===== src/rtl/step_sequencer.sv =====
// Purpose : holds the instruction register and 2-bit timestep counter for the controller,
//           advancing one timestep per debounced press of the step button.
// Latency : step rises DEBOUNCE_CYCLES+1 clk after the first stable pressed sample at btn_s
//           (btn_s itself lags btn_raw by 2 clk through the synchroniser).
// Backpres: none; the button is a free-running level, so a press that is too short is dropped.
//
// Ports:
//   clk, rst_n      system clock, asynchronous active-low reset
//   btn_raw         raw, unsynchronised step button
//   IRin, Clr       controller qualifiers, acted on only in the cycle step=1
//   Bus             shared data bus, loaded into INST on step when IRin=1
//   INST, T         instruction register and timestep, to controller
//   step            registered 1-cycle strobe at each timestep boundary
module step_sequencer #(
    parameter int DATA_W          = 10,
    parameter int DEBOUNCE_CYCLES = 50000,
    parameter int BTN_ACTIVE_LOW  = 1
) (
    input  logic              clk,
    input  logic              rst_n,
    input  logic              btn_raw,
    input  logic              IRin,
    input  logic              Clr,
    input  logic [DATA_W-1:0] Bus,
    output logic [DATA_W-1:0] INST,
    output logic [1:0]        T,
    output logic              step
);

    localparam int CNT_W = (DEBOUNCE_CYCLES > 1) ? $clog2(DEBOUNCE_CYCLES) : 1;
    localparam logic [CNT_W-1:0] CNT_MAX = CNT_W'(DEBOUNCE_CYCLES - 1);
    // Raw level of a released button; the synchroniser resets to it so that
    // reset release never looks like a press.
    localparam logic REL_RAW = (BTN_ACTIVE_LOW != 0);

    logic              sync1_q, sync1_d;
    logic              sync2_q, sync2_d;
    logic [CNT_W-1:0]  cnt_q, cnt_d;
    logic              btn_db_q, btn_db_d;          // debounced level, 1 = pressed
    logic              btn_db_dly_q, btn_db_dly_d;  // debounced level delayed one cycle
    logic              step_q, step_d;
    logic [1:0]        t_q, t_d;
    logic [DATA_W-1:0] inst_q, inst_d;
    logic              btn_s;

    // Normalised synchronised button: XOR with the released level gives 1 = pressed.
    assign btn_s = sync2_q ^ REL_RAW;

    always_comb begin
        sync1_d      = btn_raw;
        sync2_d      = sync1_q;
        btn_db_dly_d = btn_db_q;
        btn_db_d     = btn_db_q;
        cnt_d        = '0;
        if (btn_s != btn_db_q) begin
            // Only a run of DEBOUNCE_CYCLES differing samples flips the level;
            // any sample equal to btn_db_q falls into the default clear above.
            if (cnt_q == CNT_MAX) begin
                btn_db_d = btn_s;
                cnt_d    = '0;
            end else begin
                cnt_d    = cnt_q + CNT_W'(1);
            end
        end
    end

    always_comb begin
        step_d = btn_db_q & ~btn_db_dly_q;
        t_d    = t_q;
        inst_d = inst_q;
        if (step_q) begin
            // Clr wins over increment; 3 -> 0 wraps through the 2-bit add.
            t_d = Clr ? 2'd0 : t_q + 2'd1;
            if (IRin) begin
                inst_d = Bus;
            end
        end
    end

    always_ff @(posedge clk or negedge rst_n) begin
        if (!rst_n) begin
            sync1_q      <= REL_RAW;
            sync2_q      <= REL_RAW;
            cnt_q        <= '0;
            btn_db_q     <= 1'b0;
            btn_db_dly_q <= 1'b0;
            step_q       <= 1'b0;
            t_q          <= 2'd0;
            inst_q       <= '0;
        end else begin
            sync1_q      <= sync1_d;
            sync2_q      <= sync2_d;
            cnt_q        <= cnt_d;
            btn_db_q     <= btn_db_d;
            btn_db_dly_q <= btn_db_dly_d;
            step_q       <= step_d;
            t_q          <= t_d;
            inst_q       <= inst_d;
        end
    end

    assign INST = inst_q;
    assign T    = t_q;
    assign step = step_q;

endmodule


===== config.mk =====
export PLATFORM = ihp-sg13g2
export DESIGN_NAME = step_sequencer
export DESIGN_NICKNAME = d
export VERILOG_FILES = /design/src/rtl/step_sequencer.sv
export SDC_FILE = /design/constraint.sdc
export NUM_CORES = 1
export LEC_CHECK = 0
export ABC_AREA = 1
export BUFFER_PORTS_ARGS = -buffer_cell sg13g2_buf_2
export CORE_MARGIN = 30
export CORE_UTILIZATION = 30
export CTS_CLUSTER_SIZE = 6
export DETAILED_ROUTE_END_ITERATION = 12
export HOLD_SLACK_MARGIN = 0.08
export PLACE_DENSITY = 0.54
export SYNTH_ARGS = -nofsm -noshare
export SYNTH_HDL_FRONTEND = slang
export SYNTH_SLANG_ARGS = --single-unit

===== constraint.sdc =====
create_clock -name clk -period 3.8 [get_ports clk]
set_clock_uncertainty 0.2 [all_clocks]
set_input_delay 0.38 -clock clk [delete_from_list [all_inputs] [get_ports clk]]
set_output_delay 0.38 -clock clk [all_outputs]
set_load 0.01 [all_outputs]

# Word-level counts from Yosys, hierarchy flattened
# Index checks and enable logic that the tools add are counted.
[totals]
regBits = 33
input_bits = 15
output_inout_bits = 13
elab_cells = 20
[op_classes]
mux = 3
n_eq_ne = 2
n_addsub = 2
bitwise_logic = 3
n_reduce_logical = 2
[op_table]
columns = ["op", "n"]
rows = [
  ["two-way mux 16 bit", 2],
  ["adder 16 x 1 -> 16 bit (second input constant)", 1],
  ["equality test 16 bit (second input constant)", 1],
  ["AND reduction 2 bit", 2],
  ["adder 2 x 1 -> 2 bit (second input constant)", 1],
  ["two-way mux 2 bit", 1],
  ["inverter 1 bit", 2],
  ["AND 1 bit", 1],
  ["!= test 1 bit", 1],
]

# Logic depth before layout (Yosys ltp)
# Gate-level depths: netlist (run 1).
[logic_depth]
ltp_word = 3
depth_mapped = 9
mapped_depth_nobuf = 9

# Least setup slack after synthesis (run 1)
# OpenSTA, ideal clock, no wires.
[synth_timing]
path_type = "register -> register"
start = "register cnt_q[0]"
end = "register cnt_q[15]"
synth_period_minus_slack_ps = 1475
setup_ps = 119
required_time_ps = 3481
t_arrival_ps = 1156
stages_incl_launch_ff = 10
setup_slack_ps = 2325
path_cell_list = "dfrbpq_1 nand2_2 nor3_2 nand4_1 nor3_2 nand3_1 nor3_2 nand2_2 nand2b_2 nor2b_2"
[synth_via]
elab_chain_len = 3
word_cells_on_any_way = 4
[synth_lines]
columns = ["element", "line_no", "source"]
rows = [
  ["start, declared", "38", "logic [CNT_W-1:0] cnt_q, cnt_d;"],
  ["start signal, assigned", "93", "cnt_q <= cnt_d;"],
  ["adder 16 x 1 -> 16 bit or equality test 16 bit (tied branches)", "62, 58", ""],
  ["two-way mux 16 bit (*)", "58", "if (cnt_q == CNT_MAX) begin"],
  ["two-way mux 16 bit (*)", "55", "if (btn_s != btn_db_q) begin"],
  ["named net cnt_d[15]", "38", ""],
]
# The timed path passes the listed nets; every way through them passes the cells marked *.
# A chain may end at the register's enable or synchronous reset.

# Worst setup path in the final report (run 1)
# Same ends and word-level chain as after synthesis.

==> reports/qor.yml, run 1 <==
status:
  status: "complete, no violations"
sta:
  finalMaxSlewViolations: 0
  tightest_slew_ps: 220
  fmax_mhz: 600
  drv_fanout: 0
  slew_headroom_pct: 91.2
  rsz0062_at_grt: "no"
  whs_ps: 99.4
  period_share_pct: 43.9
  tns_ps: 0
  final_hold_viol_count: 0
  setup_viol: 0
  fin_crit_ps: 1670
  setup_slack_ps: 2130
clocking:
  cts.path.max_buffers: 2
  cts_sinks: 33
  postCtsHoldBufs: 4
  cts_tree: "built"
  cts_resized: 0
  htree_levels: 3
  cts_setup_buffers: 0
  clk_pin_slew_ps: 40
  root_buffer: "buf_4"
  numCtsBuffers: 9
  insertion_delay_ps: 220
logic_synthesis:
  yosysSeqAreaShare_pct: 65.2
  syn_area_sq_um: 2480
  synth_nets: 137
  netlist_instances: 122
  synth_warnings: 1
  ys_types: 22
  yosys_register_bits: 33
  avgSynthCellArea_sq_um: 20.3
grt:
  grt_overflow: 0
  grt-busiest-layer: "Metal2"
  grtUsagemetal3_pct: 5.54
  gr-usage-metal2_pct: 5.57
  grt_pass1_wl_um: 6600
  grt_pass1_vias: 1070
  use_metal4_pct: 0
  antenna_found_initial: 0
  grt_max_degree: 9
  grt_usage_pct: 2.79
drt:
  drt_iter0_drc: 38
  vias_per_cell: 5.58
  drc: 0
  post_drt_wl_per_cell_um: 24.3
  drt-pass1-iter-count: 2
  wl_um: 4230
  num_vias: 971
  route.antenna.remaining_nets: 0
hold_path:
  whs_path_depth: 1
  hold_class: "reg2reg"
critical_path:
  critPathSlowestCell: "dfrbpq_1"
  endpoint_kind: "flip-flop"
  crit_chain: "nand2_2 -> nor3_2 -> nand4_1 -> nor3_2 -> nand3_1 -> nor3_2 -> nand2_2 -> nand2b_2 -> nor2b_2"
  r2r_cells: 9
  required_ps: 3710
  start_kind: "flip-flop"
  max_stage_delay_ps: 220
  cpMostUsedCell: "nor3_2"
  critPathKind: "reg2reg"
  crit_path_max_fanout: 5
  cp_data_arrival_time_ps: 1570
floorplanning:
  io_pins: 28
  core_sq_um: 7850
  start_util_pct: 31.6
  taps: 0
  row_count: 23
  dieArea_sq_um: 22800
  die_x_um: 151
  dieHeight_um: 151
final_layout:
  syn2layout_area_growth_pct: 20.8
  final_cells: 174
  n_antenna_cell: 0
  postLayoutCellArea_sq_um: 3000
  nNetsFinal: 184
  drive_above_1_share_pct: 24.7
pwr:
  p_leak_nw: 316
  peakVddDrop_mv: 1.13
  powerDensity_nw_per_um2: 223
place:
  portBuffers: 27
  place.gp.congestion: 0.550
  hpwl_um: 3250
  pre_cts_ws_ps: 2130
  place_area_sq_um: 2760
  numPlacedInstances: 154
flow_run:
  max-cap-violations: 0
## where the power goes
part | total, W | internal [W] | switching (W)
sequential | 0.000472 | 0.000471 | 0.00000113
combinational | 0.0000155 | 0.00000674 | 0.00000874
clock | 0.000181 | 0.0000922 | 0.0000885
## cell type report
class | count | area, sq um
Clock inverter | 7 | 38.1
Multi-Input combinational cell | 74 | 780
Fill cell | 496 | 4850
Sequential cell | 33 | 1620
Clock buffer | 9 | 131
Inverter | 14 | 76.2
Timing Repair Buffer | 37 | 354
## critical path: cells and delay by family, from the launching register on
kind	cells	cell delay, ps
DFF	1	220
and+or+nand+nor	9	1150
## cells in the mapped netlist
cell type  instances  area share (%)
nor4_1             1            0.44
o21ai_1            2            0.73
xor2_1             1            0.59
nor3_1            13             4.8
and3_1             1            0.51
nand2b_2           1            0.59
nand2_1            8             2.3
nand3b_1           1            0.51
nor2_1            18             5.3
nor2b_1            2            0.73
dfrbpq_1          33              65
a21o_1             1            0.51
nand2_2            2            0.88
nand3_1            4             1.5
a21oi_1            1            0.37
and2_1             1            0.37
nand4_1            2            0.88
nor2b_2            1            0.51
mux2_1            11             8.0
nor3_2             3             2.0
inv_1             14             3.1
buf_1              1            0.29
## path summary, 6_finish.rpt
| check | start | end | slack [ps] |
|---|---|---|---|
| worst max-delay path | cnt_q[0]$_DFF_PN0_ | cnt_q[15]$_DFF_PN0_ | 2130 |
| worst min-delay path | cnt_q[0]$_DFF_PN0_ | cnt_q[0]$_DFF_PN0_ | 100 |
| worst max register to register | cnt_q[0]$_DFF_PN0_ | cnt_q[15]$_DFF_PN0_ | 2130 |
| worst min register to register | cnt_q[0]$_DFF_PN0_ | cnt_q[0]$_DFF_PN0_ | 100 |
| max in group asynchronous | rst_n | INST[4]$_DFFE_PN0P_ | 2700 |
| min in group asynchronous | rst_n | cnt_q[13]$_DFF_PN0_ | 180 |
## through the flow
step           util [%]  power (W)
2_1_floorplan         -   0.000481
3_3_place_gp       35.2   0.000492
3_5_place_dp       35.2   0.000492
4_1_cts            38.2   0.000675
5_1_grt            38.2   0.000692
6_report           38.2   0.000669
## routing by layer
layer,vias up,wire length (um)
Metal1,531,-
Metal2,432,1750
Metal3,8,2420
Metal4,0,50
Metal5,-,0
## cells in the final DEF, fill, tap and decap left out, drive strengths merged
cell | Yosys | final
dfrbpq | 33 | 33
nand2 | 10 | 10
nor4 | 1 | 1
nand3b | 1 | 1
o21ai | 2 | 2
inv | 14 | 21
nand3 | 4 | 4
a21oi | 1 | 1
mux2 | 11 | 11
nand2b | 1 | 1
nor2 | 18 | 18
nand4 | 2 | 2
and2 | 1 | 1
dlygate4sd3 | 0 | 4
and3 | 1 | 1
nor2b | 3 | 3
xor2 | 1 | 1
nor3 | 16 | 16
a21o | 1 | 1
buf | 1 | 42
## sequential cells by signal, summed over array words and instances, names as in the netlist
register,cells
step,1
btn_db_dly_q,1
INST,10
cnt_q,16
btn_db_dly_d,1
sync1_q,1
T,2
sync2_q,1
## kinds of logic after synthesis
kind of cell	synth area share, %
AO/OA/AOI/OAI	1.61
AND/OR/NAND/NOR	21.2
flip-flops	65.2
XOR/XNOR	0.585
buffers and inverters	3.37
multiplexers	8.05
(Power assumes the default switching activity.)
==> run 2: changes to the inputs <==
--- a/config.mk
+++ b/config.mk
@@ -12,7 +12,7 @@
 export CTS_CLUSTER_SIZE = 6
 export DETAILED_ROUTE_END_ITERATION = 12
 export HOLD_SLACK_MARGIN = 0.08
-export PLACE_DENSITY = 0.54
+export PLACE_DENSITY = 0.56
 export SYNTH_ARGS = -nofsm -noshare
 export SYNTH_HDL_FRONTEND = slang
 export SYNTH_SLANG_ARGS = --single-unit
==> constraint.sdc (replaced) <==
create_clock -name clk -period 1.45 [get_ports clk]
set_clock_uncertainty 0.2 [all_clocks]
set_input_delay 0.145 -clock clk [delete_from_list [all_inputs] [get_ports clk]]
set_output_delay 0.145 -clock clk [all_outputs]
set_load 0.01 [all_outputs]
==> run 2 against run 1 <==
  * Fmax is 18% higher
  * Sequential power grew to 2.6 times the previous value
  * First-iteration DRC count is 11% higher
  * Clock power grew to 2.6 times the previous value
  * Routed wire length is 4.5% higher
  * Combinational power grew to 4.2 times the previous value
  * Highest routed layer unchanged
==> reports/qor.yml, run 2 (synthesized netlist as in run 1, its figures left out) <==
status:
  status: "complete, no violations"
place:
  place_area_sq_um: 2790
  numPlacedInstances: 158
  place.gp.congestion: 0.549
  portBuffers: 27
  hpwl_um: 3230
drt:
  wl_um: 4410
  drt_iter0_drc: 42
  vias_per_cell: 5.31
  drc: 0
  post_drt_wl_per_cell_um: 22.1
  num_vias: 1061
  route.antenna.remaining_nets: 0
  drt-pass1-iter-count: 3
final_layout:
  final_cell_mix: "30 x dfrbpq_1, 27 x buf_2, 20 x inv_1"
  final_cells: 200
  regMostFlops: "cnt_q"
  final_common_cell: "dfrbpq_1"
  largest_reg_flops: 16
  postLayoutCellArea_sq_um: 3330
  final_core_util_pct: 42.5
  n_antenna_cell: 0
  nNetsFinal: 210
  nFillCells: 483
  syn2layout_area_growth_pct: 34.5
  drive_above_1_share_pct: 24.0
sta:
  whs_ps: 107
  tns_ps: 0
  finalMaxSlewViolations: 0
  final_hold_viol_count: 0
  slew_headroom_pct: 91.0
  setup_viol: 0
  rsz0062_at_grt: "yes"
  tightest_slew_ps: 225
  drv_fanout: 0
  fmax_mhz: 706
  period_share_pct: 97.7
  fin_crit_ps: 1420
clocking:
  root_buffer: "buf_4"
  htree_levels: 3
  cts.path.max_buffers: 2
  insertion_delay_ps: 220
  clk_pin_slew_ps: 40
  cts_sinks: 33
  cts_tree: "built"
  numCtsBuffers: 9
floorplanning:
  dieArea_sq_um: 22800
  io_pins: 28
  start_util_pct: 31.6
  dieHeight_um: 151
  die_x_um: 151
  core_sq_um: 7850
  taps: 0
  row_count: 23
pwr:
  p_leak_nw: 299
  powerDensity_nw_per_um2: 531
  peakVddDrop_mv: 3.97
critical_path:
  start_kind: "flip-flop"
  endpoint_kind: "flip-flop"
  cp_data_arrival_time_ps: 1320
  critPathKind: "reg2reg"
  crit_path_max_fanout: 4
  required_ps: 1350
hold_path:
  hold_class: "reg2reg"
grt:
  grt_overflow: 0
  grt_usage_pct: 2.74
  grt_max_degree: 9
  grt_pass1_wl_um: 6650
  grt_pass1_vias: 1137
  antenna_found_initial: 0
flow_run:
  max-cap-violations: 0
==> run 2: routing by layer <==
layer | up-vias | track usage, % | share of wire (%) | routed length (um)
Metal1 | 579 | - | - | -
Metal2 | 480 | 5.63 | 46 | 2040
Metal3 | 2 | 5.33 | 53 | 2350
Metal4 | 0 | 0 | 0.61 | 27
Metal5 | - | 0 | 0 | 0
==> run 2: worst paths after layout <==
| check | start | to | slack, ps | depth (start not counted) |
|---|---|---|---|---|
| min in group asynchronous | rst_n | cnt_q[13]$_DFF_PN0_ | 310 | 2 |
| max reg2reg | cnt_q[1]$_DFF_PN0_ | cnt_q[15]$_DFF_PN0_ | 30 | 9 |
| max | cnt_q[1]$_DFF_PN0_ | cnt_q[15]$_DFF_PN0_ | 30 | 9 |
| max in group asynchronous | rst_n | sync1_q$_DFF_PN1_ | 440 | 3 |
| min | cnt_q[13]$_DFF_PN0_ | cnt_q[13]$_DFF_PN0_ | 110 | 2 |
| min reg2reg | cnt_q[13]$_DFF_PN0_ | cnt_q[13]$_DFF_PN0_ | 110 | 2 |
==> run 2: report_power, final <==
group / internal (W) / switching (W)
logic: 0.0000390 / 0.0000265
clock network: 0.000242 / 0.000224
registers: 0.00124 / 0.00000308
==> run 2: layout make-up <==
class | instances | area, sq um | area share (%)
inverter | 14 | 81.6 | 2.45
sequential | 33 | 1620 | 48.6
timing repair buffer | 63 | 679 | 20.3
clock buffer | 9 | 131 | 3.92
clock inverter | 7 | 38.1 | 1.14
multi-input combinational | 74 | 784 | 23.5
==> run 2: repair_timing <==
| item | 4_1_cts | 5_1_grt |
|---|---|---|
| setup endpoints to repair | 1 | 4 |
| setup buffers | 0 | 7 |
| hold buffers | 19 | 0 |
| pin swaps | 0 | 1 |
| hold endpoints to repair | 20 | 0 |
| resized for setup | 1 | 5 |
==> run 2: critical path, stage by stage, from the launching register on <==
cell and delay (ps):
dfrbpq_2 190, nand2_2 60, nor3_2 90, nand4_1 150
nor3_2 110, nand3_1 120, nor3_2 170, nand2_2 80
nand2b_2 40, nor2b_2 90
==> run 2: per-stage QoR <==
| step | power (W) | setup WS [ps] |
|---|---|---|
| 6_report | 0.00177 | 33.4 |
| 5_1_grt | 0.00183 | -81.2 |
| 4_1_cts | 0.00178 | 5.77 |
| 3_5_place_dp | 0.00129 | 13.2 |
| 3_3_place_gp | 0.00129 | 71.5 |
| 2_1_floorplan | 0.00126 | -24.7 |
